File: src/rtl/alu_control_seq.sv
// Registered EX-stage ALU control decoder with optional extended ops and
// multi-cycle MULT/DIV sequencing (start pulse, countdown, upstream stall).
module alu_control_seq #(
    parameter int FUNC_W     = 6,
    parameter int CTRL_W     = 4,
    parameter int EXT_OPS    = 1,
    parameter int MUL_CYCLES = 4,
    parameter int DIV_CYCLES = 8
) (
    input  logic              clk,
    input  logic              rst,
    input  logic              flush,
    input  logic              valid_in,
    input  logic [FUNC_W-1:0] func_idex,
    input  logic [1:0]        alu_op_idex,
    output logic [CTRL_W-1:0] alu_control,
    output logic              ctrl_valid,
    output logic              md_start,
    output logic              md_done,
    output logic              stall
);

    localparam int MAX_LAT = (MUL_CYCLES > DIV_CYCLES) ? MUL_CYCLES : DIV_CYCLES;
    localparam int CNT_W   = ($clog2(MAX_LAT) < 1) ? 1 : $clog2(MAX_LAT);

    localparam logic [CNT_W-1:0] MUL_LOAD = CNT_W'(MUL_CYCLES - 1);
    localparam logic [CNT_W-1:0] DIV_LOAD = CNT_W'(DIV_CYCLES - 1);

    localparam logic [3:0] C_AND  = 4'b0000;
    localparam logic [3:0] C_OR   = 4'b0001;
    localparam logic [3:0] C_ADD  = 4'b0010;
    localparam logic [3:0] C_SUB  = 4'b0110;
    localparam logic [3:0] C_SLT  = 4'b0111;
    localparam logic [3:0] C_MULT = 4'b1000;
    localparam logic [3:0] C_DIV  = 4'b1001;
    localparam logic [3:0] C_NOR  = 4'b1100;

    typedef enum logic {IDLE = 1'b0, BUSY = 1'b1} state_t;

    // Unknown function codes, and extended codes when disabled, fall back to ADD.
    function automatic logic [3:0] decode(input logic [1:0] op, input logic [FUNC_W-1:0] fn);
        logic [3:0] code;
        code = C_ADD;
        case (op)
            2'b00: code = C_ADD;
            2'b01: code = C_SUB;
            2'b10: begin
                if (fn == FUNC_W'(6'b000000))                      code = C_ADD;
                else if (fn == FUNC_W'(6'b000001))                 code = C_SUB;
                else if (fn == FUNC_W'(6'b000010))                 code = C_AND;
                else if (EXT_OPS != 0 && fn == FUNC_W'(6'b000011)) code = C_OR;
                else if (EXT_OPS != 0 && fn == FUNC_W'(6'b000100)) code = C_SLT;
                else if (EXT_OPS != 0 && fn == FUNC_W'(6'b000101)) code = C_NOR;
                else if (EXT_OPS != 0 && fn == FUNC_W'(6'b011000)) code = C_MULT;
                else if (EXT_OPS != 0 && fn == FUNC_W'(6'b011010)) code = C_DIV;
                else                                               code = C_ADD;
            end
            default: code = C_ADD;
        endcase
        return code;
    endfunction

    state_t            state_q, state_d;
    logic [CNT_W-1:0]  cnt_q, cnt_d;
    logic [CTRL_W-1:0] ctrl_q, ctrl_d;
    logic              ctrl_valid_q, ctrl_valid_d;
    logic              md_start_q, md_start_d;
    logic              md_done_q, md_done_d;
    logic              stall_q, stall_d;

    logic [3:0]        dec_code;
    logic              accept;

    // Next-state and output decision; flush overrides any accept.
    always_comb begin
        state_d      = state_q;
        cnt_d        = cnt_q;
        ctrl_d       = ctrl_q;
        ctrl_valid_d = 1'b0;
        md_start_d   = 1'b0;
        md_done_d    = 1'b0;
        stall_d      = stall_q;
        dec_code     = decode(alu_op_idex, func_idex);
        accept       = valid_in & ~stall_q;

        if (flush) begin
            state_d = IDLE;
            cnt_d   = '0;
            ctrl_d  = '0;
            stall_d = 1'b0;
        end else begin
            case (state_q)
                IDLE: begin
                    if (accept) begin
                        ctrl_d       = CTRL_W'(dec_code);
                        ctrl_valid_d = 1'b1;
                        if (dec_code == C_MULT || dec_code == C_DIV) begin
                            md_start_d = 1'b1;
                            stall_d    = 1'b1;
                            cnt_d      = (dec_code == C_MULT) ? MUL_LOAD : DIV_LOAD;
                            state_d    = BUSY;
                        end else begin
                            stall_d = 1'b0;
                        end
                    end else begin
                        stall_d = 1'b0;
                    end
                end
                BUSY: begin
                    if (cnt_q == '0) begin
                        stall_d   = 1'b0;
                        md_done_d = 1'b1;
                        state_d   = IDLE;
                    end else begin
                        cnt_d   = cnt_q - CNT_W'(1);
                        stall_d = 1'b1;
                    end
                end
                default: begin
                    state_d = IDLE;
                    cnt_d   = '0;
                    stall_d = 1'b0;
                end
            endcase
        end
    end

    // State and output registers with synchronous active-low reset.
    always_ff @(posedge clk) begin
        if (!rst) begin
            state_q      <= IDLE;
            cnt_q        <= '0;
            ctrl_q       <= '0;
            ctrl_valid_q <= 1'b0;
            md_start_q   <= 1'b0;
            md_done_q    <= 1'b0;
            stall_q      <= 1'b0;
        end else begin
            state_q      <= state_d;
            cnt_q        <= cnt_d;
            ctrl_q       <= ctrl_d;
            ctrl_valid_q <= ctrl_valid_d;
            md_start_q   <= md_start_d;
            md_done_q    <= md_done_d;
            stall_q      <= stall_d;
        end
    end

    assign alu_control = ctrl_q;
    assign ctrl_valid  = ctrl_valid_q;
    assign md_start    = md_start_q;
    assign md_done     = md_done_q;
    assign stall       = stall_q;

endmodule

File: config.mk
export PLATFORM = asap7
export DESIGN_NAME = alu_control_seq
export DESIGN_NICKNAME = d
export VERILOG_FILES = /design/src/rtl/alu_control_seq.sv
export SDC_FILE = /design/constraint.sdc
export NUM_CORES = 1
export LEC_CHECK = 0
export ABC_CLOCK_PERIOD_IN_PS = 630
export BUFFER_PORTS_ARGS = -buffer_cell BUFx2_ASAP7_75t_R
export CAP_MARGIN = 5
export CORE_AREA = 1 1 6.3 7.8
export CORNER = WC
export DETAILED_ROUTE_END_ITERATION = 10
export DIE_AREA = 0 0 7.3 8.8
export GPL_TIMING_DRIVEN = 1
export PLACE_DENSITY_LB_ADDON = 0.25
export SETUP_SLACK_MARGIN = 50.0
export SLEW_MARGIN = 30
export SYNTH_ARGS = -nofsm -noshare
export SYNTH_HDL_FRONTEND = slang
export SYNTH_SLANG_ARGS = --single-unit
File: constraint.sdc
# times in ps, capacitances in fF
create_clock -name clk -period 630 [get_ports clk]
set_input_delay 157.5 -clock clk [delete_from_list [all_inputs] [get_ports clk]]
set_output_delay 157.5 -clock clk [all_outputs]
set_load 2 [all_outputs]
Word level (Yosys, flattened, before mapping)
Cells that the tools add are included.
- memory bits (writable): 0
- bits in read-only memories: 0
- register bits: 11
- memories kept: 0
- word-level logic and storage cells: 52
- latch bits: 0
- add/subtract/negate cells: 1
- magnitude comparators: 0
- shift operators: 0
- divide/modulo/power cells: 0
- bitwise operators: 3
- $mul: 0
- equal/unequal tests: 14
- reductions and logical operators: 8
- muxes and demuxes: 20
- operators with widths (cell ; count):
    $mux 4 ; 8
    $eq 6x2->1 const B ; 2
    $eq 6x3->1 const B ; 2
    $eq 6x5->1 const B ; 2
    $mux 3 ; 4
    $eq 4x4->1 const B ; 2
    $pmux 4 s2 ; 1
    $eq 6x1->1 const B ; 1
    $logic_not 6->1 ; 1
    $ne 2x2->1 const B ; 3
    $pmux 3 s2 ; 1
    $reduce_or 3->1 ; 2
    $mux 1 ; 5
    $logic_not 3->1 ; 1
    $reduce_and 3->1 ; 1
    $sub 3x1->3 const B ; 1
    $eq 2x1->1 const B ; 1
    $eq 2x2->1 const B ; 1
    $not 1->1 ; 2
    $pmux 1 s2 ; 1
    $reduce_and 2->1 ; 1
    $reduce_or 2->1 ; 1
    $and 1x1->1 ; 1
    $logic_or 1x1->1 ; 1

Longest topological paths before layout
Gate-level depths: netlist (run 1).
- depth after elaboration: 15
- gate-level depth with buffers: 7
- mapped depth without buffers: 5

Worst setup path before layout (run 1)
OpenSTA, ideal clock, no wires.
- path type: input to register
- start: in func_idex[0]
- end: reg cnt_q[2]
- stages on the path: 6
- path slack: 197.5 ps
- required time: 621.8 ps
- data arrival time: 424.2 ps
- library setup time: 8.2 ps
- path through: NOR2x2 -> OR5x1 -> AO32x1 -> AND2x4 -> AO32x1 -> BUFx3
- cells in the longest elaborated chain, start to end: 15
- RTL lines (item ; RTL line ; text):
    from (decl) ; 14 ; input logic [FUNC_W-1:0] func_idex,
    $eq 6x5->1 ; 55 ; else if (EXT_OPS != 0 && fn == FUNC_W'(6'b011010)) code = C_DIV;
    $mux 4 ; 55 ;
    $mux 4 ; 54 ; else if (EXT_OPS != 0 && fn == FUNC_W'(6'b011000)) code = C_MULT;
    $mux 4 ; 53 ; else if (EXT_OPS != 0 && fn == FUNC_W'(6'b000101)) code = C_NOR;
    $mux 4 ; 52 ; else if (EXT_OPS != 0 && fn == FUNC_W'(6'b000100)) code = C_SLT;
    $mux 4 ; 51 ; else if (EXT_OPS != 0 && fn == FUNC_W'(6'b000011)) code = C_OR;
    $mux 4 ; 50 ; else if (fn == FUNC_W'(6'b000010)) code = C_AND;
    $mux 4 ; 49 ; else if (fn == FUNC_W'(6'b000001)) code = C_SUB;
    $mux 4 * ; 48 ; if (fn == FUNC_W'(6'b000000)) code = C_ADD;
    $pmux 4 s2 * ; 44 ; case (op)
    $eq 4x4->1 ; 97, 100 ;
    $mux 3 ; 100 ; cnt_d = (dec_code == C_MULT) ? MUL_LOAD : DIV_LOAD;
    $mux 3 ; 97 ; if (dec_code == C_MULT || dec_code == C_DIV) begin
    $mux 3 ; 94 ; if (accept) begin
    $pmux 3 s2 ; 92 ; case (state_q)
    to (signal assigned) ; 140 ; cnt_q <= cnt_d;
    to (decl) ; 64 ; logic [CNT_W-1:0] cnt_q, cnt_d;
Mark *: on every way between the ends. The rest lies on a longest branch, timed or not. The select of a mux whose other input is x is not followed.
A chain may end at the register's enable or synchronous reset.

Worst setup path in the final report (run 1)
- start: reg stall_q, in the netlist stall
- end: out stall
- RTL lines (item ; RTL line ; text):
    from (decl) ; 69 ; logic stall_q, stall_d;
    from (signal assigned) ; 145 ; stall_q <= stall_d;
    to (decl) ; 20 ; output logic stall
No word-level cell between the ends.

==> qor.txt, run 1 <==
Rel. slew slack - 0.6236
share of cells above drive strength 1 - 0.4571
pwr/cell area - 2514 mW/mm^2
critical path class - flop to output port
WL/cell - 1.170 microns
Clock Latency Late Sink - 59 ps
min Tclk post-route - 418.0 ps
Die Wd - 7.300 microns
post-route setup TNS - 0 ps
most frequent cells in the layout - BUFx2 (23), INVx1 (16), DFFHQNx1 (11), AND2x2 (9)
unrepaired setup endpoints after global routing - no
IO Port Bufs - 19
Root Driver - BUFx2
Comb power frac - 0.163
Flop pwr share - 0.515
Clock Tree Buf Depth - 2
simple-gate share of the synthesized area - 0.3328
CP Data Arrival Time - 261 ps
die span in y - 8.800 microns
global-route wire length before repair - 304 microns
# IOs - 20
Worst Clk Skew - 3.760 ps
Layout Nets - 118
Final Worst Setup Slack - 212.0 ps
row count - 24
worst r2r src - stall
flip-flop and latch area - 3.208 sq um
vias in the first global route - 769
VDD IR max - 0.8005 mV
placer congestion estimate - 0.4858
postcts setup bufs - 0
Critical Path End - stall
R2R Setup Slk - 234 ps
DR pass1 iterations - 2
starting density of the core - 0.2955
max-cap violations - 0
CP Max Fanout - 7
final hold vios - 0
post-synthesis area per instance - 0.1166 sq um
GR peak layer - M2
Final setup viols - 0
R2R Path End - cnt_q[1]
M3 Track Usage GR - 0.06831
Num Clock Sinks - 11
Worst Reg-to-Reg Cells - 5
Mapped Area - 10.03 sq um
total die area - 64.24 sq um
CP endpoint kind - output port
worst-margin pin slew - 120.4 ps
GR Overflow Total - 0
P_sw - 8.159 uW
clk slew on worst S/H paths - 32 ps
Ant. Diodes - 0
# hold bufs at CTS - 0
largest family of logic cells by synthesized area - simple AND/OR/NAND/NOR gates
Syn Nets - 98
Detailed Route WL - 179 microns
gr usage total - 0.03799
CP startpoint kind - flop
crit path from - stall
Multi-input gate area - 5.715 sq um
count of different cell masters after synthesis - 27
Vias - 751
largest net degree at the start of global routing - 9
drc violations - 0
Worst Hold Class - flop to flop
DP HPWL - 147.8 microns
cts repair resizes - 0
post-synthesis xor/xnor area fraction - 0.01599
sequential fraction of the synthesis area - 0.3198
number of DRC markers in iteration 0 - 16
synth warn - 1
fillers - 200
fin crit share - 0.6635
post-synthesis compound-gate area fraction - 0.2209
M2 Use GR - 0.07376
CTS tree - built
Pleak - 0.1574 uW
adder-cell share of the synthesized area - 0
Placement Setup Slack - 147.6 ps
Highest Clock Rate - 2.392 GHz
Clock H-tree levels - 1
most common cell after layout, fill and taps aside - BUFx2
Gate Count Post-Synth - 86
clock network power share - 0.322
internal power - 23.83 uW
Layout Area Growth over Synthesis - 27.47%
#FFs+latches synth - 11
M4 usage - 0.01350
WP data required - 473 ps
switch share - 0.2538
Max Slew Vio Count - 0
core area - 33.94 sq um
cts bufs inserted - 3
post-route ant nets - 0
status - complete, no violations
vias per std cell - 4.908
[registers in the layout (all words and copies together), names as in the netlist]
name,flops
cnt_q,3
md_done,1
ctrl_valid,1
stall,1
alu_control,4
md_start,1
[how the worst min path moves through the flow]
stage	from	endpoint	slack [ps]	cells past startpoint
after global routing	cnt_q[2]	md_done	97	1
after detailed placement	cnt_q[2]	md_done	95	1
final	cnt_q[2]	md_done	94	1
after CTS	cnt_q[2]	md_done	95	1
after global placement	cnt_q[2]	md_done	95	1
after floorplan	cnt_q[2]	md_done	91	1
[cell usage after synthesis, drive strengths merged]
cell type / number / area [sq um]
AOI22: 1 / 0.1458
OR4: 1 / 0.1021
OA211: 3 / 0.3499
AO21: 3 / 0.2624
OAI21: 1 / 0.1166
NOR2: 4 / 0.4082
OR5: 1 / 0.1166
AO211: 1 / 0.2333
NAND2: 5 / 0.4374
XNOR2: 1 / 0.1604
OR3: 2 / 0.1750
NOR3: 1 / 0.1604
INV: 17 / 0.7873
DFFHQN: 11 / 3.208
OA21: 4 / 0.4082
OR2: 2 / 0.1750
AND2: 11 / 1.079
BUF: 4 / 0.3208
AND3: 3 / 0.2624
AOI21: 1 / 0.1166
AND4: 4 / 0.4228
AO32: 5 / 0.5832
[layer usage]
layer | up-vias | wire length [microns]
M5 | 0 | 12
M6 | 0 | 0
M7 | - | 0
M2 | 382 | 71
M4 | 9 | 16
M3 | 33 | 79
M1 | 327 | -
[critical path, cell delays in order, from the launching register on]
cell and delay, ps:
DFFHQNx1 129, INVx4 31, BUFx2 41
[final cells by class]
type                    instances  area share
clock buffers                   4     0.02280
repair buffers                 19      0.1083
inverters                      17     0.06157
flip-flops and latches         11      0.2509
well taps                      48      0.1095
multi-input cells              54      0.4470
[through the flow]
step | std cells | area [sq um] | total power (uW) | utilization | hold WS, ps
after floorplan | 86 | 10.03 | 20.39 | - | 91.12
after global placement | 149 | 12.50 | 22.40 | 0.3681 | 94.85
after detailed placement | 149 | 12.50 | 22.43 | 0.3681 | 94.64
after CTS | 153 | 12.79 | 32.51 | 0.3767 | 94.87
after global routing | 153 | 12.79 | 33.35 | 0.3767 | 96.58
final | 153 | 12.79 | 32.15 | 0.3767 | 94.16
[cells by family after synthesis]
logic type,count (synthesis)
flip-flops,11
AND/OR/NAND/NOR,34
buffers and inverters,21
AO/OA/AOI/OAI,19
XOR/XNOR,1
[power by group through the flow]
stage / Clock [uW] / Combinational (uW) / Sequential (uW)
CTS: 10.7 / 5.27 / 16.6
floorplan: 0 / 3.23 / 17.2
finish: 10.3 / 5.24 / 16.6
detailed placement: 0 / 5.25 / 17.2
global route: 11.3 / 5.54 / 16.5
global placement: 0 / 5.23 / 17.2
No activity file was read; power rests on OpenSTA's default activity.
==> run 2: changes to the inputs <==
--- a/config.mk
+++ b/config.mk
@@ -5,7 +5,7 @@
 export SDC_FILE = /design/constraint.sdc
 export NUM_CORES = 1
 export LEC_CHECK = 0
-export ABC_CLOCK_PERIOD_IN_PS = 630
+export ABC_CLOCK_PERIOD_IN_PS = 348
 export BUFFER_PORTS_ARGS = -buffer_cell BUFx2_ASAP7_75t_R
 export CAP_MARGIN = 5
 export CORE_AREA = 1 1 6.3 7.8
==> constraint.sdc (replaced) <==
# times in ps, capacitances in fF
create_clock -name clk -period 348 [get_ports clk]
set_input_delay 87 -clock clk [delete_from_list [all_inputs] [get_ports clk]]
set_output_delay 87 -clock clk [all_outputs]
set_load 2 [all_outputs]
==> run 2 against run 1 <==
Effect of this change: first-iteration DRC count up 110%; largest power group unchanged; clock-buffer cell count is the same; non-clock buffer count rose by 22; sequential share of layout area down 3.4 points; cell count rose by 14%; die area stayed put; sequential cell count unchanged.
==> qor.txt, run 2 (synthesized netlist as in run 1, its figures left out) <==
CP Max Fanout - 3
flip-flop and latch area - 3.208 sq um
Worst Hold Class - input port to flop
Highest Clock Rate - 3.146 GHz
vias in the first global route - 908
Clock Tree Buf Depth - 2
worst-margin pin slew - 51.25 ps
clk slew on worst S/H paths - 32 ps
die span in y - 8.800 microns
Worst Clk Skew - 3.988 ps
switch share - 0.2585
final hold vios - 0
Clock H-tree levels - 1
critical path class - flop to flop
VDD IR max - 1.852 mV
Layout Nets - 140
CP endpoint kind - flop
CP Data Arrival Time - 376 ps
placer congestion estimate - 0.4943
Pleak - 0.2050 uW
gr usage total - 0.04359
CTS tree - built
Num Clock Sinks - 11
clock network power share - 0.314
DR pass1 iterations - 2
unrepaired setup endpoints after global routing - yes
Root Driver - BUFx2
number of DRC markers in iteration 0 - 34
share of cells above drive strength 1 - 0.5591
Hold WS - 58.31 ps
IO Port Bufs - 19
Layout Area Growth over Synthesis - 47.24%
global-route wire length before repair - 348 microns
Flop pwr share - 0.494
DP HPWL - 174.9 microns
internal power - 44.76 uW
min Tclk post-route - 317.9 ps
Vias - 849
max reg flops - 4
Max Slew Vio Count - 0
Clock Latency Late Sink - 60 ps
vias per std cell - 4.851
Comb power frac - 0.192
largest net degree at the start of global routing - 9
# IOs - 20
WL/cell - 1.160 microns
Rel. slew slack - 0.8398
fin crit share - 0.9135
CP startpoint kind - flop
Finished Core Util - 0.4351
pwr/cell area - 4106 mW/mm^2
Detailed Route WL - 203 microns
Final setup viols - 0
post-route ant nets - 0
row count - 24
starting density of the core - 0.2955
P_sw - 15.67 uW
# hold bufs at CTS - 0
Ant. Diodes - 0
total die area - 64.24 sq um
Die Wd - 7.300 microns
status - complete, no violations
total power - 60.64 uW
drc violations - 0
Multi-input gate area - 5.832 sq um
WP data required - 406 ps
fillers - 187
most frequent cells in the layout - BUFx2 (40), INVx1 (16), DFFHQNx1 (11), AND2x2 (8), AO32x1 (5)
max-cap violations - 0
GR Overflow Total - 0
most common cell after layout, fill and taps aside - BUFx2
core area - 33.94 sq um
cts bufs inserted - 3
-- run 2: cell count changes in the layout (fill, tap and decap cells not counted) --
cell / change
BUFx2: +17
BUFx6f: +3
BUFx3: +2
AND2x2: -1
AND2x4: +1
INVx4: -1
INVx5: +1
NAND2x1: -1
NAND2x2: +1
-- run 2: critical path, cell delays in order (launching register included) --
cell,delay (ps)
DFFHQNx1,93
AND2x4,39
AND4x1,26
AO32x1,58
OA211x2,62
OA21x2,37
-- run 2: worst paths after layout --
path / start / endpoint / slack (ps) / depth (start not counted)
max reg2reg: stall / cnt_q[1] / 30 / 5
min: rst / ctrl_valid / 58 / 2
max: stall / cnt_q[1] / 30 / 5
min reg2reg: cnt_q[2] / md_done / 94 / 1
-- run 2: area by class of cell --
type,count,share of cell area
Tap cell,48,0.09477
Clock buffer,4,0.01974
Sequential cell,11,0.2172
Inverter,17,0.05429
Multi-Input combinational cell,54,0.3949
Timing Repair Buffer,41,0.2192
-- run 2: repair_timing --
| item | 4_1_cts | 5_1_grt |
|---|---|---|
| pin swaps | 3 | 5 |
| resized for setup | 6 | 4 |
| cloned | 0 | 0 |
| setup buffers | 4 | 2 |
| setup endpoints to repair | 3 | 6 |
-- run 2: metrics by stage --
step                std cells  cell area (sq um)  setup slack [ps]  setup TNS (ps)
finish                    175              14.77             30.11               0
CTS                       173              14.48             30.91               0
global route              175              14.77             23.54               0
detailed placement        165              13.73            -18.98          -39.23
floorplan                  86              10.16            -8.215          -8.215
global placement          165              13.73            -18.84          -35.24
-- run 2: routing by layer --
layer | wire, microns | share of wire | up-vias | global-route usage
M7 | 0 | 0 | - | 0
M6 | 0 | 0 | 0 | 0
M5 | 10 | 0.049 | 0 | 0.02872
M4 | 14 | 0.069 | 11 | 0.01621
M3 | 107 | 0.53 | 34 | 0.09593
M2 | 71 | 0.35 | 433 | 0.06940
M1 | - | - | 371 | -
-- run 2: power by group through the flow --
stage	Clock [uW]	Combinational [uW]	Sequential, uW
after detailed placement	0	11.5	31.1
after CTS	19.0	11.6	29.9
after floorplan	0	5.92	31.0
final	19.1	11.6	29.9
after global routing	20.0	12.2	29.9
after global placement	0	11.5	31.1
==> run 3: changes to the inputs <==
--- a/config.mk
+++ b/config.mk
@@ -5,13 +5,14 @@
 export SDC_FILE = /design/constraint.sdc
 export NUM_CORES = 1
 export LEC_CHECK = 0
+export ABC_AREA = 1
 export ABC_CLOCK_PERIOD_IN_PS = 348
 export BUFFER_PORTS_ARGS = -buffer_cell BUFx2_ASAP7_75t_R
-export CAP_MARGIN = 5
-export CORE_AREA = 1 1 6.3 7.8
+export CAP_MARGIN = 10
+export CORE_AREA = 1 1 6.6 8.2
 export CORNER = WC
 export DETAILED_ROUTE_END_ITERATION = 10
-export DIE_AREA = 0 0 7.3 8.8
+export DIE_AREA = 0 0 7.6 9.2
 export GPL_TIMING_DRIVEN = 1
 export PLACE_DENSITY_LB_ADDON = 0.25
 export SETUP_SLACK_MARGIN = 50.0
==> run 3 against run 2 <==
Effect of this change: register-to-register slack improved by 23 ps; clock skew rose by 0.25 ps; combinational power rose by 23%; fmax rose by 7.4%; critical path type is now flop to output port; highest routed layer unchanged.
==> qor.txt, run 3 <==
GR Overflow Total - 0
fillers - 217
CP startpoint kind - flop
simple-gate share of the synthesized area - 0.3883
Top Layer Used - M5
Layout Area Growth over Synthesis - 46.88%
largest family of logic cells by synthesized area - simple AND/OR/NAND/NOR gates
worst-margin pin slew - 71.13 ps
# hold bufs at CTS - 0
Worst Hold End - alu_control[0]
#FFs+latches synth - 11
Gate Count Post-Synth - 97
R2R Path End - cnt_q[2]
cts bufs inserted - 3
Worst Clk Skew - 4.240 ps
DR WL M4 - 17 microns
fin crit share - 0.8509
Multi-input gate area - 7.130 sq um
Area contributors post-synth - DFFHQNx1 (29%), NOR2x1 (9.4%), NAND3x1 (8.6%), AOI21x1 (7.3%), INVx1 (7.0%)
DR pass1 iterations - 2
pwr/cell area - 3819 mW/mm^2
Mapped Area - 11.23 sq um
sequential fraction of the synthesis area - 0.2857
global-route wire length before repair - 352 microns
total die area - 69.92 sq um
Max Slew Vio Count - 0
Ant. Diodes - 0
Layout Nets - 155
IO Port Bufs - 19
Num Clock Sinks - 11
VDD IR max - 1.328 mV
Final setup viols - 0
Clock Tree Buf Depth - 2
adder-cell share of the synthesized area - 0
Hold WS - 72.65 ps
Async S/R FF share, synth - 0
starting density of the core - 0.2875
core area - 39.05 sq um
max-cap violations - 0
post-synthesis compound-gate area fraction - 0.2104
CTS tree - built
Clock Latency Late Sink - 59 ps
post-synthesis area per instance - 0.1157 sq um
vias in the first global route - 877
vias per std cell - 4.448
most common cell after layout, fill and taps aside - BUFx2
most frequent cells after synthesis - INVx1 (18), NOR2x1 (12), DFFHQNx1 (11)
flip-flop and latch area - 3.208 sq um
Pleak - 0.2129 uW
Yosys top cell by area - DFFHQNx1
count of different cell masters after synthesis - 21
WL/cell - 1.031 microns
Rel. slew slack - 0.7777
drc violations - 0
# IOs - 20
Highest Clock Rate - 3.377 GHz
synth warn - 1
gr usage total - 0.03872
share of cells above drive strength 1 - 0.5070
worst r2r src - cnt_q[1]
CP Data Arrival Time - 209 ps
unrepaired setup endpoints after global routing - yes
status - complete, no violations
final hold vios - 0
die span in y - 9.200 microns
row count - 26
CP endpoint kind - output port
fin cells - 194
number of DRC markers in iteration 0 - 15
Clock H-tree levels - 1
Syn Nets - 109
critical path class - flop to output port
placer congestion estimate - 0.4890
DP HPWL - 181.8 microns
Detailed Route WL - 200 microns
post-route setup TNS - 0 ps
largest net degree at the start of global routing - 7
most frequent cells in the layout - BUFx2 (40), INVx1 (17), NOR2x1 (11), DFFHQNx1 (11)
most common cell in the netlist - INVx1
min Tclk post-route - 296.1 ps
max reg flops - 4
post-route ant nets - 0
hold path start - valid_in
Worst Hold Class - input port to flop
Die Wd - 7.600 microns
hold depth - 3
M2 wire length - 68 microns
Synth Flop Type - DFFHQNx1
R2R Setup Slk - 53 ps
clk slew on worst S/H paths - 32 ps
Vias - 863
Root Driver - BUFx2
post-synthesis xor/xnor area fraction - 0.01429
WP data required - 261 ps
post-synth top area share - 0.2857
M3 WL post-DR - 108 microns
Worst Reg-to-Reg Cells - 8
dpl cells - 183
CP Max Fanout - 4
==> run 3: cell types whose count changed in the layout (fill, tap and decap cells not counted), moves of 3 or more <==
cell	delta
AND3x1	-3
NAND3x1	+5
OAI21x1	+5
AOI21x1	+6
NOR2x1	+8
NOR2x2	+5
AO21x1	+3
AO32x1	-5
==> run 3: metal layers <==
| layer | track usage | up-vias |
|---|---|---|
| M7 | 0 | - |
| M4 | 0.01706 | 7 |
| M6 | 0 | 0 |
| M1 | - | 388 |
| M5 | 0.01632 | 0 |
| M3 | 0.08431 | 28 |
| M2 | 0.06935 | 440 |
==> run 3: critical path: stages (launching register included) <==
cell	delay, ps
DFFHQNx1	91
INVx2	29
BUFx6f	30
==> run 3: power by group <==
group          switching, uW  total (uW)  leakage (uW)  internal (uW)
Combinational           7.80        14.3         0.181           6.28
Sequential             0.155        30.2        0.0282           30.0
Clock                   9.51        18.6       0.00377           9.04
Total                   17.5        63.0         0.213           45.3
==> run 3: how the worst max path moves through the flow <==
stage / end / start / slack [ps]
floorplan: cnt_q[2] / func_idex[2] / 19
global placement: cnt_q[0] / func_idex[0] / -6
detailed placement: cnt_q[1] / func_idex[0] / -8
CTS: stall / stall / 46
global route: cnt_q[2] / stall / 42
finish: stall / stall / 52
==> run 3: repair_timing <==
action | 4_1_cts | 5_1_grt
setup endpoints to repair | 2 | 6
pin swaps | 6 | 10
gates resized for setup | 4 | 6
setup buffers | 4 | 3
==> run 3: cells by family (layout without fill, tap and decap cells) <==
kind of cell | count (synthesis) | after routing
and+or+nand+nor | 40 | 40
AOI/OAI and AO/OA | 22 | 22
xor gates and xnor gates | 1 | 1
buffers and inverters | 23 | 68
DFF | 11 | 11
==> run 3: final cells by class <==
cell class / instances / share of cell area
Clock buffer: 4 / 0.01768
Inverter: 22 / 0.06720
Multi-Input combinational cell: 63 / 0.4324
Sequential cell: 11 / 0.1945
Tap cell: 52 / 0.09195
Timing Repair Buffer: 42 / 0.1963
==> run 3: through the flow <==
step | instance area, sq um | power, uW | util | worst slack (ps)
final | 16.49 | 62.98 | 0.4223 | 51.89
after CTS | 15.95 | 62.88 | 0.4085 | 46.21
after floorplan | 11.23 | 39.65 | - | 19.00
after global placement | 15.25 | 44.83 | 0.3906 | -6.299
after detailed placement | 15.25 | 44.92 | 0.3906 | -8.349
after global routing | 16.49 | 64.77 | 0.4223 | 41.91
